<file path="src/rtl/bky_load_sched_if.sv">
// Handshake and strobe bundle between the load scheduler and its requesters/sequencer.
interface bky_load_sched_if;
    logic       REQ_A, REQ_B;
    logic       ACK_A, ACK_B;
    logic       OWNER, BUSY, ERR;
    logic       START, LDR_RST;
    logic       CLR_CNT, RDENA, SHFT_ENA, SET_DONE, MT;
    logic [3:0] CNT;
    logic [4:0] LOOP;

    modport slave (
        input  REQ_A, REQ_B, CLR_CNT, RDENA, SHFT_ENA, SET_DONE, MT,
        output ACK_A, ACK_B, OWNER, BUSY, ERR, START, LDR_RST, CNT, LOOP
    );

    modport master (
        output REQ_A, REQ_B, CLR_CNT, RDENA, SHFT_ENA, SET_DONE, MT,
        input  ACK_A, ACK_B, OWNER, BUSY, ERR, START, LDR_RST, CNT, LOOP
    );
endinterface

</file>
<file path="src/rtl/bky_load_sched.sv">
// Two-requester round-robin scheduler for the bucky-load sequencer, with its
// bit/word counters and a FIFO-starvation abort timer. All state moves on the falling edge.
module bky_load_sched #(
    parameter int TMO = 1023
) (
    input logic            CLK,
    input logic            RST,
    bky_load_sched_if.slave bus
);
    localparam int TW = $clog2(TMO + 1);

    typedef enum logic [2:0] {IDLE, LOAD, RELEASE, ABORT, ACK, WAITREL} state_t;

    state_t        state, state_nxt;
    logic          owner, err, armed;
    logic [TW-1:0] timer;
    logic [3:0]    cnt;
    logic [4:0]    loop;
    logic          grant_b, owner_req, starve, tmo_hit, ldr_rst;

    assign grant_b   = (bus.REQ_A && bus.REQ_B) ? ~owner : bus.REQ_B;
    assign owner_req = owner ? bus.REQ_B : bus.REQ_A;
    // Starvation only counts before the first read of the load.
    assign starve    = armed && bus.MT && !bus.RDENA;
    assign tmo_hit   = starve && (timer == TW'(TMO - 1));
    assign ldr_rst   = (state == ABORT);

    always_ff @(negedge CLK or posedge RST) begin
        if (RST) state <= IDLE;
        else     state <= state_nxt;
    end

    always_comb begin
        state_nxt = state;
        case (state)
            IDLE:    if (bus.REQ_A || bus.REQ_B) state_nxt = LOAD;
            LOAD: begin
                if (bus.SET_DONE)  state_nxt = RELEASE;
                else if (tmo_hit)  state_nxt = ABORT;
            end
            RELEASE: if (!bus.SET_DONE) state_nxt = ACK;
            ABORT:   state_nxt = ACK;
            ACK:     state_nxt = WAITREL;
            WAITREL: if (!owner_req) state_nxt = IDLE;
            default: state_nxt = IDLE;
        endcase
    end

    always_ff @(negedge CLK or posedge RST) begin
        if (RST) begin
            owner <= 1'b1;
            err   <= 1'b0;
            timer <= '0;
            armed <= 1'b0;
        end else if (state == IDLE && state_nxt == LOAD) begin
            owner <= grant_b;
            err   <= 1'b0;
            timer <= '0;
            armed <= 1'b1;
        end else if (state == LOAD) begin
            if (bus.RDENA)    armed <= 1'b0;
            if (!bus.MT)      timer <= '0;
            else if (starve)  timer <= timer + 1'b1;
            if (state_nxt == ABORT) err <= 1'b1;
        end
    end

    always_ff @(negedge CLK or posedge RST) begin
        if (RST) begin
            cnt  <= '0;
            loop <= '0;
        end else if (state == IDLE || bus.CLR_CNT || ldr_rst) begin
            cnt  <= '0;
            loop <= '0;
        end else if (bus.SHFT_ENA) begin
            cnt <= cnt + 4'd1;
            if (cnt == 4'd15 && loop != 5'd31) loop <= loop + 5'd1;
        end
    end

    assign bus.START   = (state == LOAD);
    assign bus.BUSY    = (state == LOAD) || (state == RELEASE) || (state == ABORT) || (state == ACK);
    assign bus.LDR_RST = ldr_rst;
    assign bus.ACK_A   = (state == ACK) && !owner;
    assign bus.ACK_B   = (state == ACK) && owner;
    assign bus.OWNER   = owner;
    assign bus.ERR     = err;
    assign bus.CNT     = cnt;
    assign bus.LOOP    = loop;
endmodule

</file>
<file path="src/flat_wrapper.sv">
// flat-port wrapper written by rule: the top's interface ports become plain ports
module bky_load_sched_flat 
#(
    parameter int TMO = 1023
)
  (CLK, RST, bus_REQ_A, bus_REQ_B, bus_CLR_CNT, bus_RDENA, bus_SHFT_ENA, bus_SET_DONE, bus_MT, bus_ACK_A, bus_ACK_B, bus_OWNER, bus_BUSY, bus_ERR, bus_START, bus_LDR_RST, bus_CNT, bus_LOOP);
  bky_load_sched_if bus_i ();
  input logic CLK;
  input logic RST;
  input wire logic [$bits(bus_i.REQ_A)-1:0] bus_REQ_A;
  input wire logic [$bits(bus_i.REQ_B)-1:0] bus_REQ_B;
  input wire logic [$bits(bus_i.CLR_CNT)-1:0] bus_CLR_CNT;
  input wire logic [$bits(bus_i.RDENA)-1:0] bus_RDENA;
  input wire logic [$bits(bus_i.SHFT_ENA)-1:0] bus_SHFT_ENA;
  input wire logic [$bits(bus_i.SET_DONE)-1:0] bus_SET_DONE;
  input wire logic [$bits(bus_i.MT)-1:0] bus_MT;
  output wire logic [$bits(bus_i.ACK_A)-1:0] bus_ACK_A;
  output wire logic [$bits(bus_i.ACK_B)-1:0] bus_ACK_B;
  output wire logic [$bits(bus_i.OWNER)-1:0] bus_OWNER;
  output wire logic [$bits(bus_i.BUSY)-1:0] bus_BUSY;
  output wire logic [$bits(bus_i.ERR)-1:0] bus_ERR;
  output wire logic [$bits(bus_i.START)-1:0] bus_START;
  output wire logic [$bits(bus_i.LDR_RST)-1:0] bus_LDR_RST;
  output wire logic [$bits(bus_i.CNT)-1:0] bus_CNT;
  output wire logic [$bits(bus_i.LOOP)-1:0] bus_LOOP;
  assign bus_i.REQ_A = bus_REQ_A;
  assign bus_i.REQ_B = bus_REQ_B;
  assign bus_i.CLR_CNT = bus_CLR_CNT;
  assign bus_i.RDENA = bus_RDENA;
  assign bus_i.SHFT_ENA = bus_SHFT_ENA;
  assign bus_i.SET_DONE = bus_SET_DONE;
  assign bus_i.MT = bus_MT;
  assign bus_ACK_A = bus_i.ACK_A;
  assign bus_ACK_B = bus_i.ACK_B;
  assign bus_OWNER = bus_i.OWNER;
  assign bus_BUSY = bus_i.BUSY;
  assign bus_ERR = bus_i.ERR;
  assign bus_START = bus_i.START;
  assign bus_LDR_RST = bus_i.LDR_RST;
  assign bus_CNT = bus_i.CNT;
  assign bus_LOOP = bus_i.LOOP;
  bky_load_sched #(.TMO(TMO)) u_core (.CLK(CLK), .RST(RST), .bus(bus_i));
endmodule
</file>
<file path="config.mk">
export PLATFORM = asap7
export DESIGN_NAME = bky_load_sched_flat
export DESIGN_NICKNAME = d
export VERILOG_FILES = /design/src/rtl/bky_load_sched_if.sv /design/src/rtl/bky_load_sched.sv /design/src/flat_wrapper.sv
export SDC_FILE = /design/constraint.sdc
export NUM_CORES = 1
export LEC_CHECK = 0
export ABC_CLOCK_PERIOD_IN_PS = 510
export BUFFER_PORTS_ARGS = -buffer_cell BUFx2_ASAP7_75t_R
export CORE_ASPECT_RATIO = 1.1
export CORE_MARGIN = 1.2
export CORE_UTILIZATION = 60
export CORNER = TC
export DETAILED_ROUTE_END_ITERATION = 10
export PLACE_DENSITY_LB_ADDON = 0.1
export SLEW_MARGIN = 0
export SYNTH_ARGS = -nofsm -noshare
export SYNTH_HDL_FRONTEND = slang
export SYNTH_SLANG_ARGS = --single-unit
</file>
<file path="constraint.sdc">
# times in ps, capacitances in fF
create_clock -name CLK -period 510 [get_ports CLK]
set_clock_uncertainty 5 [all_clocks]
set_input_delay 25.5 -clock CLK [delete_from_list [all_inputs] [get_ports CLK]]
set_output_delay 25.5 -clock CLK [all_outputs]
set_load 3 [all_outputs]
</file>
<file path="asap7_excerpts/config.mk">
# From asap7/config.mk (excerpt)
# The design's config.mk overrides what is set with ?=.
export DONT_USE_CELLS          = *x1p*_ASAP7* *xp*_ASAP7*
export DONT_USE_CELLS          += SDF* ICG*
export MIN_ROUTING_LAYER       ?= M2
export MIN_CLK_ROUTING_LAYER   ?= M4
export MAX_ROUTING_LAYER       ?= M7
</file>
<file path="asap7_excerpts/tech.lef">
# From asap7/lef/asap7_tech_1x_201209.lef (excerpt)
LAYER M2
  TYPE ROUTING ;
  DIRECTION HORIZONTAL ;
  WIDTH 0.018 ;
  PITCH 0.045 0.036 ;
END M2
LAYER M3
  TYPE ROUTING ;
  DIRECTION VERTICAL ;
  PITCH 0.036 ;
  WIDTH 0.018 ;
END M3
LAYER M4
  TYPE ROUTING ;
  DIRECTION HORIZONTAL ;
  PITCH 0.048 ;
  WIDTH 0.024 ;
END M4
LAYER M5
  TYPE ROUTING ;
  DIRECTION VERTICAL ;
  PITCH 0.048 ;
  WIDTH 0.024 ;
END M5
LAYER M6
  TYPE ROUTING ;
  DIRECTION HORIZONTAL ;
  PITCH 0.064 ;
  WIDTH 0.032 ;
END M6
LAYER M7
  TYPE ROUTING ;
  DIRECTION VERTICAL ;
  PITCH 0.064 ;
  WIDTH 0.032 ;
  TYPE ROUTING ;
  DIRECTION VERTICAL ;
END M7
# From asap7/lef/asap7sc7p5t_28_R_1x_220121a.lef (excerpt)
SITE asap7sc7p5t
  CLASS CORE ;
  SIZE 0.054 BY 0.270 ;
END asap7sc7p5t
</file>
<file path="asap7_excerpts/setRC.tcl">
# From asap7/setRC.tcl (excerpt)
# kohm/um and fF/um, for estimates until the routed wires are extracted.
set_layer_rc -layer M2 -resistance 4.62311E-02 -capacitance 1.84542E-01
set_layer_rc -layer M3 -resistance 3.63251E-02 -capacitance 1.53955E-01
set_layer_rc -layer M4 -resistance 2.03083E-02 -capacitance 1.89434E-01
set_layer_rc -layer M5 -resistance 1.93005E-02 -capacitance 1.71593E-01
set_layer_rc -layer M6 -resistance 1.18619E-02 -capacitance 1.76146E-01
set_layer_rc -layer M7 -resistance 1.25311E-02 -capacitance 1.47030E-01
set_wire_rc -signal -resistance 3.23151E-02 -capacitance 1.73323E-01
set_wire_rc -clock -resistance 5.13971E-02 -capacitance 1.44549E-01
</file>
<file path="asap7_excerpts/cells.lib">
/* Parts of the Liberty data used for synthesis and timing (excerpt, values as in the source). It
   holds, for a selection of cell families, the type with the most instances after synthesis of run
   1. The tables are samples, cut to their first index points. Units and nominal conditions, the
   same in each file, are given once. Everything else is left out. */
/* asap7/lib/NLDM/asap7sc7p5t_INVBUF_RVT_TT_nldm_220122.lib.gz */
library (asap7sc7p5t_INVBUF_RVT_TT_nldm_211120) {
  delay_model : table_lookup;
  capacitive_load_unit (1,ff);
  leakage_power_unit : "1pW";
  time_unit : "1ps";
  voltage_unit : "1V";
  nom_temperature : 25;
  nom_voltage : 0.7;
  operating_conditions (PVT_0P7V_25C) {
    process : 1;
    temperature : 25;
    voltage : 0.7;
  }
  cell (INVx1_ASAP7_75t_R) {
    area : 0.04374;
    leakage_power () {
      value : 51.1588;
    }
    pin (Y) {
      direction : output;
      function : "!A";
    }
    pin (A) {
      direction : input;
      capacitance : 0.619928;
      rise_capacitance : 0.619928;
      fall_capacitance : 0.619647;
    }
  }
}
/* asap7/lib/NLDM/asap7sc7p5t_OA_RVT_TT_nldm_211120.lib.gz */
library (asap7sc7p5t_OA_RVT_TT_nldm_211120) {
  power_lut_template (power_template_7x7_x1) {
    variable_1 : input_transition_time;
    variable_2 : total_output_net_capacitance;
  }
  cell (OAI21x1_ASAP7_75t_R) {
    area : 0.11664;
    leakage_power () {
      value : 140.085;
    }
    pin (Y) {
      direction : output;
      function : "(!A1 * !A2) + (!B)";
      internal_power () {
        related_pin : "B";
        when : "(!A1 * A2)";
        rise_power (power_template_7x7_x1) {
          index_1 ("5, 10, 20");
          index_2 ("0.72, 1.44, 2.88");
          values ( \
            "0.340016, 0.343668, 0.349536", \
            "0.330112, 0.336726, 0.33913", \
            "0.325808, 0.327741, 0.335366" \
          );
        }
      }
    }
    pin (A1) {
      direction : input;
      capacitance : 1.1124;
      rise_capacitance : 1.1124;
      fall_capacitance : 1.09705;
    }
    pin (A2) {
      direction : input;
      capacitance : 0.952497;
      rise_capacitance : 0.952497;
      fall_capacitance : 0.952422;
    }
    pin (B) {
      direction : input;
      capacitance : 1.25069;
      rise_capacitance : 1.24855;
      fall_capacitance : 1.25069;
    }
  }
}
/* asap7/lib/NLDM/asap7sc7p5t_SEQ_RVT_TT_nldm_220123.lib */
library (asap7sc7p5t_SEQ_RVT_TT_nldm_220123) {
  power_lut_template (passive_power_template_7x1) {
    variable_1 : input_transition_time;
  }
  cell (DFFASRHQNx1_ASAP7_75t_R) {
    area : 0.37908;
    leakage_power () {
      value : 288.555;
    }
    pin (QN) {
      direction : output;
      function : "IQN";
    }
    pin (CLK) {
      direction : input;
      capacitance : 0.462899;
      rise_capacitance : 0.462899;
      fall_capacitance : 0.461096;
      internal_power () {
        when : "(!D * !RESETN * !SETN * !QN)";
        rise_power (passive_power_template_7x1) {
          index_1 ("5, 10, 20");
          values ( \
            "0.267014, 0.264108, 0.259228" \
          );
        }
      }
    }
    pin (D) {
      direction : input;
      capacitance : 0.561679;
      rise_capacitance : 0.561679;
      fall_capacitance : 0.558755;
    }
    pin (RESETN) {
      direction : input;
      capacitance : 0.73979;
      rise_capacitance : 0.73979;
      fall_capacitance : 0.737324;
    }
    pin (SETN) {
      direction : input;
      capacitance : 1.07945;
      rise_capacitance : 1.07724;
      fall_capacitance : 1.07945;
    }
    ff (IQN,IQNN) {
      clear : "!SETN";
      clocked_on : "CLK";
      next_state : "!D";
      preset : "!RESETN";
    }
  }
}
/* asap7/lib/NLDM/asap7sc7p5t_SIMPLE_RVT_TT_nldm_211120.lib.gz */
library (asap7sc7p5t_SIMPLE_RVT_TT_nldm_211120) {
  cell (AND3x1_ASAP7_75t_R) {
    area : 0.08748;
    leakage_power () {
      value : 100.76;
    }
    pin (Y) {
      direction : output;
      function : "(A * B * C)";
    }
    pin (A) {
      direction : input;
      capacitance : 0.589755;
      rise_capacitance : 0.589102;
      fall_capacitance : 0.589755;
    }
    pin (B) {
      direction : input;
      capacitance : 0.553015;
      rise_capacitance : 0.553015;
      fall_capacitance : 0.541101;
    }
    pin (C) {
      direction : input;
      capacitance : 0.55229;
      rise_capacitance : 0.55229;
      fall_capacitance : 0.539277;
    }
  }
  cell (OR3x1_ASAP7_75t_R) {
    area : 0.08748;
    leakage_power () {
      value : 98.7865;
    }
    pin (Y) {
      direction : output;
      function : "(A) + (B) + (C)";
    }
    pin (A) {
      direction : input;
      capacitance : 0.591509;
      rise_capacitance : 0.591509;
      fall_capacitance : 0.589412;
    }
    pin (B) {
      direction : input;
      capacitance : 0.553062;
      rise_capacitance : 0.541743;
      fall_capacitance : 0.553062;
    }
    pin (C) {
      direction : input;
      capacitance : 0.553348;
      rise_capacitance : 0.540973;
      fall_capacitance : 0.553348;
    }
  }
}
</file>
; ---- Word level (Yosys, flattened, before mapping)
; Cells that the tools add are included.
[word_totals]
ramBits = 0
output_inout_bits = 16
romBits = 0
in_bits = 9
mem_count = 0
wordCells = 71
reg_bits = 25
latchBits = 0
[op_classes]
n_bitwise = 1
div_mod_pow = 0
n_eq_ne = 11
n_lt_le_gt_ge = 0
shift = 0
multipliers = 0
add_sub_neg = 3
n_mux = 23
reduce_logical = 26
[ops]
columns = operator, count
row1 = 10-bit two-way mux, 4
row2 = 3-bit case mux with 6 select lines, 1
row3 = 3-bit two-way mux, 5
row4 = 5-bit two-way mux, 3
row5 = 10-bit by 1-bit adder with 10-bit output (second input constant), 1
row6 = 10-bit equality test (second input constant), 1
row7 = 2-bit nonzero test, 5
row8 = 3-bit by 2-bit equality test with 1-bit output (second input constant), 3
row9 = 1-bit logical AND, 8
row10 = 1-bit two-way mux, 8
row11 = 4-bit two-way mux, 2
row12 = 2-bit AND reduction, 4
row13 = 3-bit by 1-bit equality test with 1-bit output (second input constant), 2
row14 = 3-bit equality test (second input constant), 2
row15 = 1-bit logical OR, 6
row16 = 5-bit by 1-bit adder with 5-bit output (second input constant), 1
row17 = 5-bit inequality test (second input constant), 1
row18 = 4-bit by 1-bit adder with 4-bit output (second input constant), 1
row19 = 4-bit equality test (second input constant), 1
row20 = 3-bit zero test, 1
row21 = 3-bit by 1-bit inequality test with 1-bit output (second input constant), 1
row22 = 1-bit zero test, 2
row23 = 1-bit inverter, 1

; ---- Longest topological paths before layout
; Gate-level depths: netlist of run 1.
[logic_depth]
word_depth = 10
mapped_depth = 6
ltp_nobuf = 4

; ---- Use of the excerpt's cells after synthesis of run 1
[synth_cells_by_type]
columns = cell_type, count, area_um2
row1 = DFFASRHQNx1, 25, 9.477
row2 = INVx1, 23, 1.006
row3 = OAI21x1, 14, 1.633
row4 = AND3x1, 13, 1.137
row5 = OR3x1, 12, 1.050
row6 = other types (29), 72, 8.354
row7 = all cells, 159, 22.657

==> flow_results.xml, run 1 <==
<?xml version="1.0" encoding="UTF-8"?>
<metrics>
  <group name="pwr">
    <metric name="sw_frac_of_total" unit="%">48.15</metric>
    <metric name="p_sw" unit="uW">126.1</metric>
    <metric name="report.power.total" unit="uW">261.9</metric>
    <metric name="power.clock.fraction" unit="%">18.8</metric>
    <metric name="power.static_leakage" unit="uW">0.01935</metric>
    <metric name="powerDensity" unit="nW/um2">9380</metric>
    <metric name="pwr-share-seq" unit="%">25.5</metric>
    <metric name="comb_power_share" unit="%">55.7</metric>
    <metric name="vdd.ir_drop.worst" unit="mV">4.631</metric>
    <metric name="internal_power" unit="uW">135.8</metric>
  </group>
  <group name="route">
    <metric name="drt-wirelength-per-cell" unit="um">1.505</metric>
    <metric name="routed_via_density" unit="">6.445</metric>
    <metric name="drt_iter0_markers" unit="">12</metric>
    <metric name="remaining_drc_errors" unit="">0</metric>
    <metric name="detail_route.wirelength" unit="um">423</metric>
    <metric name="vias" unit="">1811</metric>
    <metric name="ant_nets" unit="">0</metric>
    <metric name="drt_pass1_iterations" unit="">2</metric>
  </group>
  <group name="clocking">
    <metric name="cts_hold_buf" unit="">0</metric>
    <metric name="cts_made_buffers" unit="">3</metric>
    <metric name="cts.clk_slew.worst_paths" unit="ps">16</metric>
    <metric name="clock_sink_count" unit="">25</metric>
    <metric name="clk-insertion-delay-late" unit="ps">69</metric>
    <metric name="cts.htree.levels" unit="">1</metric>
    <metric name="tritoncts" unit="">done</metric>
    <metric name="cts_buffer_depth" unit="">2</metric>
    <metric name="root_buffer_master" unit="">BUFx2_ASAP7_75t_R</metric>
  </group>
  <group name="die">
    <metric name="core_area" unit="um2">35.88</metric>
    <metric name="rows" unit="">23</metric>
    <metric name="start_util" unit="%">63.14</metric>
    <metric name="floorplan.die_area" unit="um2">73.05</metric>
    <metric name="die_h" unit="um">8.845</metric>
    <metric name="die_w" unit="um">8.259</metric>
    <metric name="boundaryPins" unit="">25</metric>
  </group>
  <group name="timing">
    <metric name="timing.final.max_slew_violations" unit="">0</metric>
    <metric name="hold_viol" unit="">0</metric>
    <metric name="slew-limit-headroom" unit="%">57.93</metric>
    <metric name="setup_ws" unit="ps">-8.919</metric>
    <metric name="rsz0062_at_grt" unit="">yes</metric>
    <metric name="setup_violations" unit="">4</metric>
    <metric name="timing_worst_slew_pin_value" unit="ps">134.6</metric>
  </group>
  <group name="worst_setup_path">
    <metric name="critPathArrivalTime" unit="ps">488</metric>
    <metric name="path_max_fanout" unit="">5</metric>
    <metric name="crit_path_max_incr_delay" unit="ps">82</metric>
    <metric name="timing.critical_path.required" unit="ps">480</metric>
    <metric name="worstSetupEndpointType" unit="">output pin</metric>
    <metric name="worstSetupStartpointType" unit="">flop</metric>
    <metric name="setup.worst_path.class" unit="">reg2out</metric>
    <metric name="worst_path_buf_inv" unit="">1</metric>
    <metric name="cell_with_the_biggest_individual_delay_on_the_critical_path" unit="">DFFASRHQNx1_ASAP7_75t_R</metric>
    <metric name="crit_family" unit="">flip-flops</metric>
    <metric name="path_cells" unit="">NAND2x2, XNOR2x2, BUFx6f</metric>
  </group>
  <group name="layout">
    <metric name="ant_cells" unit="">0</metric>
    <metric name="syn2layout_area_growth" unit="%">23.23</metric>
    <metric name="nNetsFinal" unit="">245</metric>
    <metric name="filler_cell_count" unit="">202</metric>
    <metric name="sequential_cell_area" unit="um2">9.477</metric>
    <metric name="final_design_area_no_fill" unit="um2">27.92</metric>
    <metric name="multi_input_area" unit="um2">10.83</metric>
    <metric name="drive_gt1_share" unit="%">28.51</metric>
  </group>
  <group name="synthesis">
    <metric name="synth_seq_cells" unit="">25</metric>
    <metric name="synth_cell_type_count" unit="">34</metric>
    <metric name="post_synth_inst_count" unit="">159</metric>
    <metric name="avgSynthCellArea" unit="um2">0.1425</metric>
    <metric name="yosys_warnings" unit="">1</metric>
    <metric name="post_synth_instance_area" unit="um2">22.66</metric>
    <metric name="synth.yosys.seq_area_share" unit="%">41.83</metric>
  </group>
  <group name="global_routing">
    <metric name="grt_max_degree" unit="">16</metric>
    <metric name="grt_first_pass_wirelength" unit="um">706</metric>
    <metric name="grt_util_all_layers" unit="%">7.338</metric>
    <metric name="grt_pass1_vias" unit="">1709</metric>
    <metric name="grt-ovfl-total" unit="">0</metric>
  </group>
  <group name="place">
    <metric name="rd_place_congestion" unit="">0.5053</metric>
    <metric name="place.port_buffers" unit="">24</metric>
    <metric name="place_ws" unit="ps">33.69</metric>
    <metric name="hpwl" unit="um">294.3</metric>
    <metric name="placed_cell_area" unit="um2">25.59</metric>
  </group>
  <group name="run">
    <metric name="timing.max_cap.violations" unit="">0</metric>
  </group>
  <group name="status">
    <metric name="violated_checks" unit="">setup timing</metric>
    <metric name="outcome" unit="">finished, violations left</metric>
  </group>
  <group name="min_path">
    <metric name="path_type_of_the_worst_min_delay_path" unit="">reg2reg</metric>
  </group>
</metrics>
Yosys cell counts:
cell                     instances  area [um2]
DFFASRHQNx1_ASAP7_75t_R         25       9.477
INVx1_ASAP7_75t_R               23       1.006
OAI21x1_ASAP7_75t_R             14       1.633
AND3x1_ASAP7_75t_R              13       1.137
OR3x1_ASAP7_75t_R               12       1.050
AND2x2_ASAP7_75t_R               8      0.6998
BUFx6f_ASAP7_75t_R               6      0.8748
NAND2x1_ASAP7_75t_R              6      0.5249
AO21x1_ASAP7_75t_R               5      0.4374
NOR2x1_ASAP7_75t_R               5      0.4374
OR4x1_ASAP7_75t_R                5      0.5103
OR5x1_ASAP7_75t_R                5      0.5832
XNOR2x2_ASAP7_75t_R              4      0.6415
AOI21x1_ASAP7_75t_R              3      0.3499
AO31x2_ASAP7_75t_R               2      0.4666
OA211x2_ASAP7_75t_R              2      0.2333
OA21x2_ASAP7_75t_R               2      0.2041
OA33x2_ASAP7_75t_R               2      0.2916
OR2x2_ASAP7_75t_R                2      0.1750
AND3x2_ASAP7_75t_R               1      0.1021
AND3x4_ASAP7_75t_R               1      0.2041
AND4x1_ASAP7_75t_R               1      0.1021
AND5x1_ASAP7_75t_R               1      0.1166
AO211x2_ASAP7_75t_R              1      0.2333
AO21x2_ASAP7_75t_R               1      0.1021
AO222x2_ASAP7_75t_R              1      0.1750
AO32x1_ASAP7_75t_R               1      0.1166
BUFx12f_ASAP7_75t_R              1      0.2624
BUFx2_ASAP7_75t_R                1     0.07290
BUFx3_ASAP7_75t_R                1     0.08748
INVx2_ASAP7_75t_R                1     0.05832
NAND2x2_ASAP7_75t_R              1      0.1458
OR3x2_ASAP7_75t_R                1      0.1021
TIEHIx1_ASAP7_75t_R              1     0.04374
per-layer routing:
metal,up-vias,wire [um],GRT usage (%)
M7,-,0,0
M3,149,215,15.59
M4,28,58,3.246
M2,957,135,14.17
M5,0,14,2.704
M1,677,-,-
M6,0,0,0
power groups by stage:
stage               clock network, uW  logic [uW]  registers (uW)
finish                           49.2         146            66.7
global route                     54.7         151            67.4
floorplan                        11.6         136            60.8
CTS                              49.5         144            66.4
global placement                 11.6         113            73.2
detailed placement               11.6         114            73.1
placed cells by master, fill, tap and decap left out:
cell,instances
BUFx2_ASAP7_75t_R,22
AO21x1_ASAP7_75t_R,5
AO21x2_ASAP7_75t_R,1
BUFx6f_ASAP7_75t_R,3
AND4x1_ASAP7_75t_R,1
AND2x2_ASAP7_75t_R,7
AO211x2_ASAP7_75t_R,1
OAI21x1_ASAP7_75t_R,14
OR2x2_ASAP7_75t_R,2
AO31x2_ASAP7_75t_R,2
OA211x2_ASAP7_75t_R,2
AND3x4_ASAP7_75t_R,1
AND3x2_ASAP7_75t_R,1
AO222x2_ASAP7_75t_R,1
OA21x2_ASAP7_75t_R,2
AND5x1_ASAP7_75t_R,1
AO32x1_ASAP7_75t_R,1
AND2x4_ASAP7_75t_R,1
OR5x1_ASAP7_75t_R,5
OR4x1_ASAP7_75t_R,5
OA33x2_ASAP7_75t_R,2
INVx1_ASAP7_75t_R,47
BUFx3_ASAP7_75t_R,11
OR3x1_ASAP7_75t_R,12
XNOR2x2_ASAP7_75t_R,4
NAND2x2_ASAP7_75t_R,1
AOI21x1_ASAP7_75t_R,3
NAND2x1_ASAP7_75t_R,6
INVx2_ASAP7_75t_R,2
DFFASRHQNx1_ASAP7_75t_R,25
OR3x2_ASAP7_75t_R,1
TIEHIx1_ASAP7_75t_R,25
NOR2x1_ASAP7_75t_R,5
AND3x1_ASAP7_75t_R,13
final timing paths:
kind | slack (ps) | endpoint | startpoint | depth (start not counted)
max | -9 | bus_BUSY | u_core.state[1] | 3
min | 62 | u_core.timer[4] | u_core.timer[4] | 1
max reg2reg | 204 | u_core.timer[2] | u_core.state[0] | 6
min reg2reg | 62 | u_core.timer[4] | u_core.timer[4] | 1
max in group asynchronous | 177 | u_core.timer[9] | RST | 3
min in group asynchronous | 237 | u_core.state[0] | RST | 2
through the flow:
step / std cells / setup TNS (ps) / hold slack (ps) / utilization, %
global route: 281 / -60.24 / 63.87 / 77.81
CTS: 281 / -17.40 / 61.12 / 77.77
finish: 281 / -20.23 / 61.65 / 77.81
floorplan: 183 / 0 / 54.76 / -
detailed placement: 245 / 0 / 58.46 / 71.31
global placement: 245 / 0 / 58.79 / 71.31
state kept, by name (all words and copies together) (netlist names):
signal,count
u_core.timer,10
u_core.bus.LOOP,5
u_core.bus.CNT,4
u_core.state,3
u_core.armed,1
u_core.bus.ERR,1
u_core.bus.OWNER,1
final cells by class:
cell class	count	share of cell area, %
Sequential cell	25	33.94
Timing Repair Buffer	33	9.974
Tap cell	46	4.804
Tie cell	25	3.916
Multi-Input combinational cell	100	38.80
Clock buffer	3	0.7833
Clock inverter	26	4.073
Inverter	23	3.708
cell families after synthesis:
kind of cell | Yosys count | synth area share [%]
buffers and inverters | 33 | 10.42
and+or+nand+nor | 62 | 26.00
other | 1 | 0.1931
AOI/OAI and AO/OA | 34 | 18.73
DFF | 25 | 41.83
xor gates and xnor gates | 4 | 2.831
what timing repair did:
item,in CTS,in global routing
setup buffers,8,0
endpoints found under the setup margin,5,5
pin swaps,3,3
gates resized for setup,8,1
(Power assumes the default switching activity.)
==> run 2, diff against run 1 <==
==> constraint.sdc (replaced) <==
# times in ps, capacitances in fF
create_clock -name CLK -period 510 [get_ports CLK]
set_clock_uncertainty 5 [all_clocks]
set_input_delay 102 -clock CLK [delete_from_list [all_inputs] [get_ports CLK]]
set_output_delay 102 -clock CLK [all_outputs]
set_load 3 [all_outputs]
==> run 2 against run 1 <==
Against the previous run: the run still ends with setup timing unresolved; sequential cell count unchanged; die area is the same; register-to-register slack better by 4 ps; total power rose by 14%; count of clock-buffer cells in the layout is the same; critical path depth unchanged; non-clock buffer count is 39 higher; sequential share of layout area down 3.9 points; largest power group unchanged; highest routed layer unchanged.
==> flow_results.xml, run 2 (same netlist as run 1, synthesis figures left out) <==
<?xml version="1.0" encoding="UTF-8"?>
<metrics>
  <group name="layout">
    <metric name="final_design_area_no_fill" unit="um2">31.59</metric>
    <metric name="max_flop_register" unit="">u_core.timer</metric>
    <metric name="multi_input_area" unit="um2">10.77</metric>
    <metric name="sequential_cell_area" unit="um2">9.477</metric>
    <metric name="filler_cell_count" unit="">141</metric>
    <metric name="syn2layout_area_growth" unit="%">39.45</metric>
    <metric name="most-common-layout-cells" unit="">BUFx3_ASAP7_75t_R, INVx1_ASAP7_75t_R, DFFASRHQNx1_ASAP7_75t_R, TIEHIx1_ASAP7_75t_R, OAI21x1_ASAP7_75t_R</metric>
    <metric name="flip_flop_count_of_the_largest_register_after_layout" unit="">10</metric>
    <metric name="drive_gt1_share" unit="%">38.69</metric>
    <metric name="nNetsFinal" unit="">284</metric>
    <metric name="ant_cells" unit="">0</metric>
    <metric name="layout.cells.most_common" unit="">BUFx3_ASAP7_75t_R</metric>
  </group>
  <group name="place">
    <metric name="place.port_buffers" unit="">24</metric>
    <metric name="rd_place_congestion" unit="">0.4856</metric>
    <metric name="hpwl" unit="um">346.4</metric>
    <metric name="placed_cell_area" unit="um2">27.77</metric>
    <metric name="place_ws" unit="ps">-30.04</metric>
  </group>
  <group name="clocking">
    <metric name="clk-insertion-delay-late" unit="ps">73</metric>
    <metric name="cts.clk_slew.worst_paths" unit="ps">18</metric>
    <metric name="cts_hold_buf" unit="">0</metric>
    <metric name="cts.htree.levels" unit="">1</metric>
    <metric name="clock_sink_count" unit="">25</metric>
    <metric name="cts_buffer_depth" unit="">2</metric>
    <metric name="root_buffer_master" unit="">BUFx2_ASAP7_75t_R</metric>
    <metric name="tritoncts" unit="">done</metric>
    <metric name="cts_made_buffers" unit="">3</metric>
  </group>
  <group name="worst_setup_path">
    <metric name="timing.critical_path.required" unit="ps">403</metric>
    <metric name="critPathArrivalTime" unit="ps">495</metric>
    <metric name="path_max_fanout" unit="">5</metric>
    <metric name="setup.worst_path.class" unit="">reg2out</metric>
    <metric name="worstSetupStartpointType" unit="">flop</metric>
    <metric name="worstSetupEndpointType" unit="">output pin</metric>
  </group>
  <group name="global_routing">
    <metric name="grt_util_all_layers" unit="%">8.467</metric>
    <metric name="grt_pass1_vias" unit="">1929</metric>
    <metric name="grt_first_pass_wirelength" unit="um">814</metric>
    <metric name="grt-ovfl-total" unit="">0</metric>
    <metric name="grt_max_degree" unit="">19</metric>
  </group>
  <group name="timing">
    <metric name="timing.final.max_slew_violations" unit="">0</metric>
    <metric name="hold_viol" unit="">0</metric>
    <metric name="setup-tns-final" unit="ps">-699.3</metric>
    <metric name="rsz0062_at_grt" unit="">yes</metric>
    <metric name="timing_worst_slew_pin_value" unit="ps">89.19</metric>
    <metric name="setup_ws" unit="ps">-92.25</metric>
    <metric name="setup_violations" unit="">16</metric>
    <metric name="slew-limit-headroom" unit="%">72.13</metric>
  </group>
  <group name="die">
    <metric name="die_h" unit="um">8.845</metric>
    <metric name="start_util" unit="%">63.14</metric>
    <metric name="core_area" unit="um2">35.88</metric>
    <metric name="boundaryPins" unit="">25</metric>
    <metric name="floorplan.die_area" unit="um2">73.05</metric>
    <metric name="die_w" unit="um">8.259</metric>
    <metric name="rows" unit="">23</metric>
  </group>
  <group name="route">
    <metric name="vias" unit="">1973</metric>
    <metric name="detail_route.wirelength" unit="um">524</metric>
    <metric name="drt-wirelength-per-cell" unit="um">1.638</metric>
    <metric name="m4WireLength" unit="um">54</metric>
    <metric name="drt_iter0_markers" unit="">45</metric>
    <metric name="routed_via_density" unit="">6.166</metric>
    <metric name="remaining_drc_errors" unit="">0</metric>
    <metric name="drt_pass1_iterations" unit="">3</metric>
    <metric name="m3_wirelength" unit="um">288</metric>
    <metric name="highest-signal-layer" unit="">M5</metric>
    <metric name="route.layer.m2.wl" unit="um">158</metric>
    <metric name="ant_nets" unit="">0</metric>
  </group>
  <group name="status">
    <metric name="violated_checks" unit="">setup timing</metric>
    <metric name="outcome" unit="">finished, violations left</metric>
  </group>
  <group name="pwr">
    <metric name="power.static_leakage" unit="uW">0.02649</metric>
    <metric name="vdd.ir_drop.worst" unit="mV">5.561</metric>
    <metric name="powerDensity" unit="nW/um2">9416</metric>
  </group>
  <group name="min_path">
    <metric name="path_type_of_the_worst_min_delay_path" unit="">reg2reg</metric>
  </group>
  <group name="run">
    <metric name="timing.max_cap.violations" unit="">0</metric>
  </group>
</metrics>
[run 2: what timing repair did]
action,CTS,global route
pin swaps,2,2
setup buffers,14,10
setup endpoints to repair,16,16
resized for setup,19,0
[run 2: worst max-delay path, stage by stage, from the launching register on]
cell	delay, ps
DFFASRHQNx1_ASAP7_75t_R	84
NAND2x2_ASAP7_75t_R	25
XNOR2x2_ASAP7_75t_R	40
BUFx6f_ASAP7_75t_R	18
[run 2: cell type report]
class | instances | share of cell area (%)
tie | 25 | 3.461
tap | 46 | 4.245
sequential | 25 | 30.00
inverter | 23 | 3.276
clock inverter | 26 | 3.599
timing repair buffer | 72 | 20.63
clock buffer | 3 | 0.6922
multi-input combinational | 100 | 34.10
[run 2: stage by stage]
stage | util (%) | std cells | hold slack, ps | power [uW]
2_1_floorplan | - | 183 | 54.76 | 208.3
3_3_place_gp | 77.41 | 268 | 58.70 | 228.5
3_5_place_dp | 77.41 | 268 | 60.23 | 231.2
4_1_cts | 85.62 | 310 | 60.91 | 285.0
5_1_grt | 88.05 | 320 | 61.74 | 310.1
6_report | 88.05 | 320 | 60.76 | 297.5
[run 2: per-layer routing]
metal / vias up / GRT usage (%)
M6: 0 / 0
M7: - / 0
M2: 1057 / 16.01
M4: 24 / 4.043
M5: 0 / 3.410
M1: 755 / -
M3: 137 / 17.85
[run 2: final timing paths]
kind / from / endpoint / slack, ps / cells past startpoint
max in group asynchronous: RST / u_core.bus.LOOP[4] / 131 / 3
worst min-delay path: u_core.timer[7] / u_core.timer[7] / 61 / 1
worst min register to register: u_core.timer[7] / u_core.timer[7] / 61 / 1
worst max register to register: u_core.state[2] / u_core.timer[2] / 208 / 6
min in group asynchronous: RST / u_core.state[2] / 294 / 2
worst max-delay path: u_core.state[1] / bus_BUSY / -92 / 3
[run 2: power by group]
part	total [uW]	switching [uW]	internal [uW]
sequential	68.2	15.7	52.5
combinational	178	83.7	93.9
clock	51.6	36.5	15.1
==> run 3, diff against run 2 <==
--- a/config.mk
+++ b/config.mk
@@ -5,9 +5,8 @@
 export SDC_FILE = /design/constraint.sdc
 export NUM_CORES = 1
 export LEC_CHECK = 0
-export ABC_CLOCK_PERIOD_IN_PS = 510
 export BUFFER_PORTS_ARGS = -buffer_cell BUFx2_ASAP7_75t_R
-export CORE_ASPECT_RATIO = 1.1
+export CORE_ASPECT_RATIO = 1.4
 export CORE_MARGIN = 1.2
 export CORE_UTILIZATION = 60
 export CORNER = TC
==> run 3 against run 2 <==
Against the previous run: the flow still finishes with violations (setup timing); count of clock-buffer cells in the layout stayed put; die area is 0.51% higher; worst hold slack worse by 1.3 ps; clock power is 4.1% lower; wire length is 4.6% higher; non-clock buffer count is 2 higher; critical path depth stayed put; final cell count is 2.5% higher; register-to-register slack better by 7 ps.
==> flow_results.xml, run 3 (same netlist as run 1, synthesis figures left out) <==
<?xml version="1.0" encoding="UTF-8"?>
<metrics>
  <group name="status">
    <metric name="outcome" unit="">finished, violations left</metric>
    <metric name="violated_checks" unit="">setup timing</metric>
  </group>
  <group name="run">
    <metric name="timing.max_cap.violations" unit="">0</metric>
  </group>
  <group name="place">
    <metric name="rd_place_congestion" unit="">0.5070</metric>
    <metric name="hpwl" unit="um">345.7</metric>
    <metric name="place.port_buffers" unit="">24</metric>
    <metric name="dp_cells" unit="">277</metric>
    <metric name="place_ws" unit="ps">-32.32</metric>
  </group>
  <group name="die">
    <metric name="die_w" unit="um">7.593</metric>
    <metric name="core_area" unit="um2">36.01</metric>
    <metric name="floorplan.die_area" unit="um2">73.42</metric>
    <metric name="rows" unit="">26</metric>
    <metric name="boundaryPins" unit="">25</metric>
    <metric name="start_util" unit="%">62.91</metric>
    <metric name="die_h" unit="um">9.670</metric>
  </group>
  <group name="layout">
    <metric name="most-common-layout-cells" unit="">BUFx3_ASAP7_75t_R, INVx1_ASAP7_75t_R, DFFASRHQNx1_ASAP7_75t_R, TIEHIx1_ASAP7_75t_R, OAI21x1_ASAP7_75t_R</metric>
    <metric name="nNetsFinal" unit="">286</metric>
    <metric name="max_flop_register" unit="">u_core.timer</metric>
    <metric name="flip_flop_count_of_the_largest_register_after_layout" unit="">10</metric>
    <metric name="layout.cells.most_common" unit="">BUFx3_ASAP7_75t_R</metric>
    <metric name="drive_gt1_share" unit="%">38.77</metric>
    <metric name="fin_cells" unit="">328</metric>
    <metric name="syn2layout_area_growth" unit="%">40.09</metric>
    <metric name="ant_cells" unit="">0</metric>
  </group>
  <group name="route">
    <metric name="detail_route.wirelength" unit="um">548</metric>
    <metric name="remaining_drc_errors" unit="">0</metric>
    <metric name="highest-signal-layer" unit="">M5</metric>
    <metric name="m4WireLength" unit="um">46</metric>
    <metric name="drt-wirelength-per-cell" unit="um">1.671</metric>
    <metric name="drt_iter0_markers" unit="">56</metric>
    <metric name="m3_wirelength" unit="um">327</metric>
    <metric name="ant_nets" unit="">0</metric>
    <metric name="drt_pass1_iterations" unit="">4</metric>
    <metric name="routed_via_density" unit="">6.131</metric>
    <metric name="route.layer.m2.wl" unit="um">156</metric>
    <metric name="vias" unit="">2011</metric>
  </group>
  <group name="pwr">
    <metric name="powerDensity" unit="nW/um2">9246</metric>
    <metric name="vdd.ir_drop.worst" unit="mV">5.126</metric>
    <metric name="power.static_leakage" unit="uW">0.02605</metric>
  </group>
  <group name="min_path">
    <metric name="path_type_of_the_worst_min_delay_path" unit="">reg2reg</metric>
    <metric name="worst_hold_path_stage_count" unit="">1</metric>
  </group>
  <group name="worst_setup_path">
    <metric name="worstSetupEndpointType" unit="">output pin</metric>
    <metric name="worst-r2r-cell-count" unit="">6</metric>
    <metric name="worstSetupStartpointType" unit="">flop</metric>
    <metric name="critPathArrivalTime" unit="ps">489</metric>
    <metric name="path_max_fanout" unit="">4</metric>
    <metric name="timing.critical_path.required" unit="ps">403</metric>
    <metric name="setup.worst_path.class" unit="">reg2out</metric>
  </group>
  <group name="clocking">
    <metric name="clk-insertion-delay-late" unit="ps">68</metric>
    <metric name="tritoncts" unit="">done</metric>
    <metric name="clock_sink_count" unit="">25</metric>
    <metric name="root_buffer_master" unit="">BUFx2_ASAP7_75t_R</metric>
    <metric name="cts.clk_slew.worst_paths" unit="ps">17</metric>
    <metric name="cts.htree.levels" unit="">1</metric>
    <metric name="cts_buffer_depth" unit="">2</metric>
    <metric name="cts_made_buffers" unit="">3</metric>
  </group>
  <group name="timing">
    <metric name="timing.final.max_slew_violations" unit="">0</metric>
    <metric name="hold_viol" unit="">0</metric>
    <metric name="slew-limit-headroom" unit="%">73.36</metric>
    <metric name="setup_ws" unit="ps">-86.01</metric>
    <metric name="timing_worst_slew_pin_value" unit="ps">85.26</metric>
    <metric name="setup_violations" unit="">16</metric>
    <metric name="rsz0062_at_grt" unit="">yes</metric>
  </group>
  <group name="global_routing">
    <metric name="grt_max_degree" unit="">14</metric>
    <metric name="grt_util_all_layers" unit="%">8.419</metric>
    <metric name="grt-ovfl-total" unit="">0</metric>
    <metric name="grt_pass1_vias" unit="">1919</metric>
    <metric name="grt_first_pass_wirelength" unit="um">805</metric>
  </group>
</metrics>
==> run 3: cell type report <==
class / count / area, um2
Multi-Input combinational cell: 100 / 10.77
Fill cell: 152 / 4.272
Clock inverter: 26 / 1.137
Tie cell: 25 / 1.094
Sequential cell: 25 / 9.477
Inverter: 23 / 1.021
Timing Repair Buffer: 74 / 6.503
Clock buffer: 3 / 0.2187
Tap cell: 52 / 1.516
==> run 3: critical path, cell delays in order, from the launching register on <==
cell                     delay [ps]
DFFASRHQNx1_ASAP7_75t_R          80
INVx1_ASAP7_75t_R                31
AND3x1_ASAP7_75t_R               30
BUFx2_ASAP7_75t_R                24
==> run 3: worst paths after layout <==
path / startpoint / end / slack [ps]
worst max-delay path: u_core.state[0] / bus_LDR_RST / -86
worst min-delay path: u_core.timer[7] / u_core.timer[7] / 60
worst max register to register: u_core.state[0] / u_core.timer[2] / 216
worst min register to register: u_core.timer[7] / u_core.timer[7] / 60
max in group asynchronous: RST / u_core.timer[1] / 135
min in group asynchronous: RST / u_core.timer[8] / 298
==> run 3: layer usage <==
layer | GRT usage [%] | vias to the layer above
M1 | - | 759
M2 | 14.58 | 1076
M3 | 20.44 | 153
M4 | 2.185 | 23
M5 | 3.226 | 0
M6 | 0 | 0
M7 | 0 | -
==> run 3: what timing repair did <==
item	CTS	global route
setup endpoints to repair	16	16
pin swaps	2	0
setup buffers	15	8
cloned	0	0
gates resized for setup	15	0
hold buffers	0	0
==> run 3: power by group <==
part / switching (uW) / internal, uW
clock: 34.4 / 15.1
combinational: 87.7 / 91.1
sequential: 12.6 / 52.6
==> run 3: metrics by stage <==
step / TNS (ps) / power (uW) / utilization [%] / hold WS, ps / area [um2]
2_1_floorplan: -11.99 / 208.3 / - / 54.76 / 23.71
3_3_place_gp: -258.6 / 225.7 / 78.18 / 59.17 / 28.15
3_5_place_dp: -307.9 / 228.6 / 78.18 / 59.44 / 28.15
4_1_cts: -603.8 / 281.2 / 86.19 / 59.14 / 31.04
5_1_grt: -760.6 / 305.3 / 88.14 / 62.13 / 31.74
6_report: -644.8 / 293.5 / 88.14 / 59.50 / 31.74
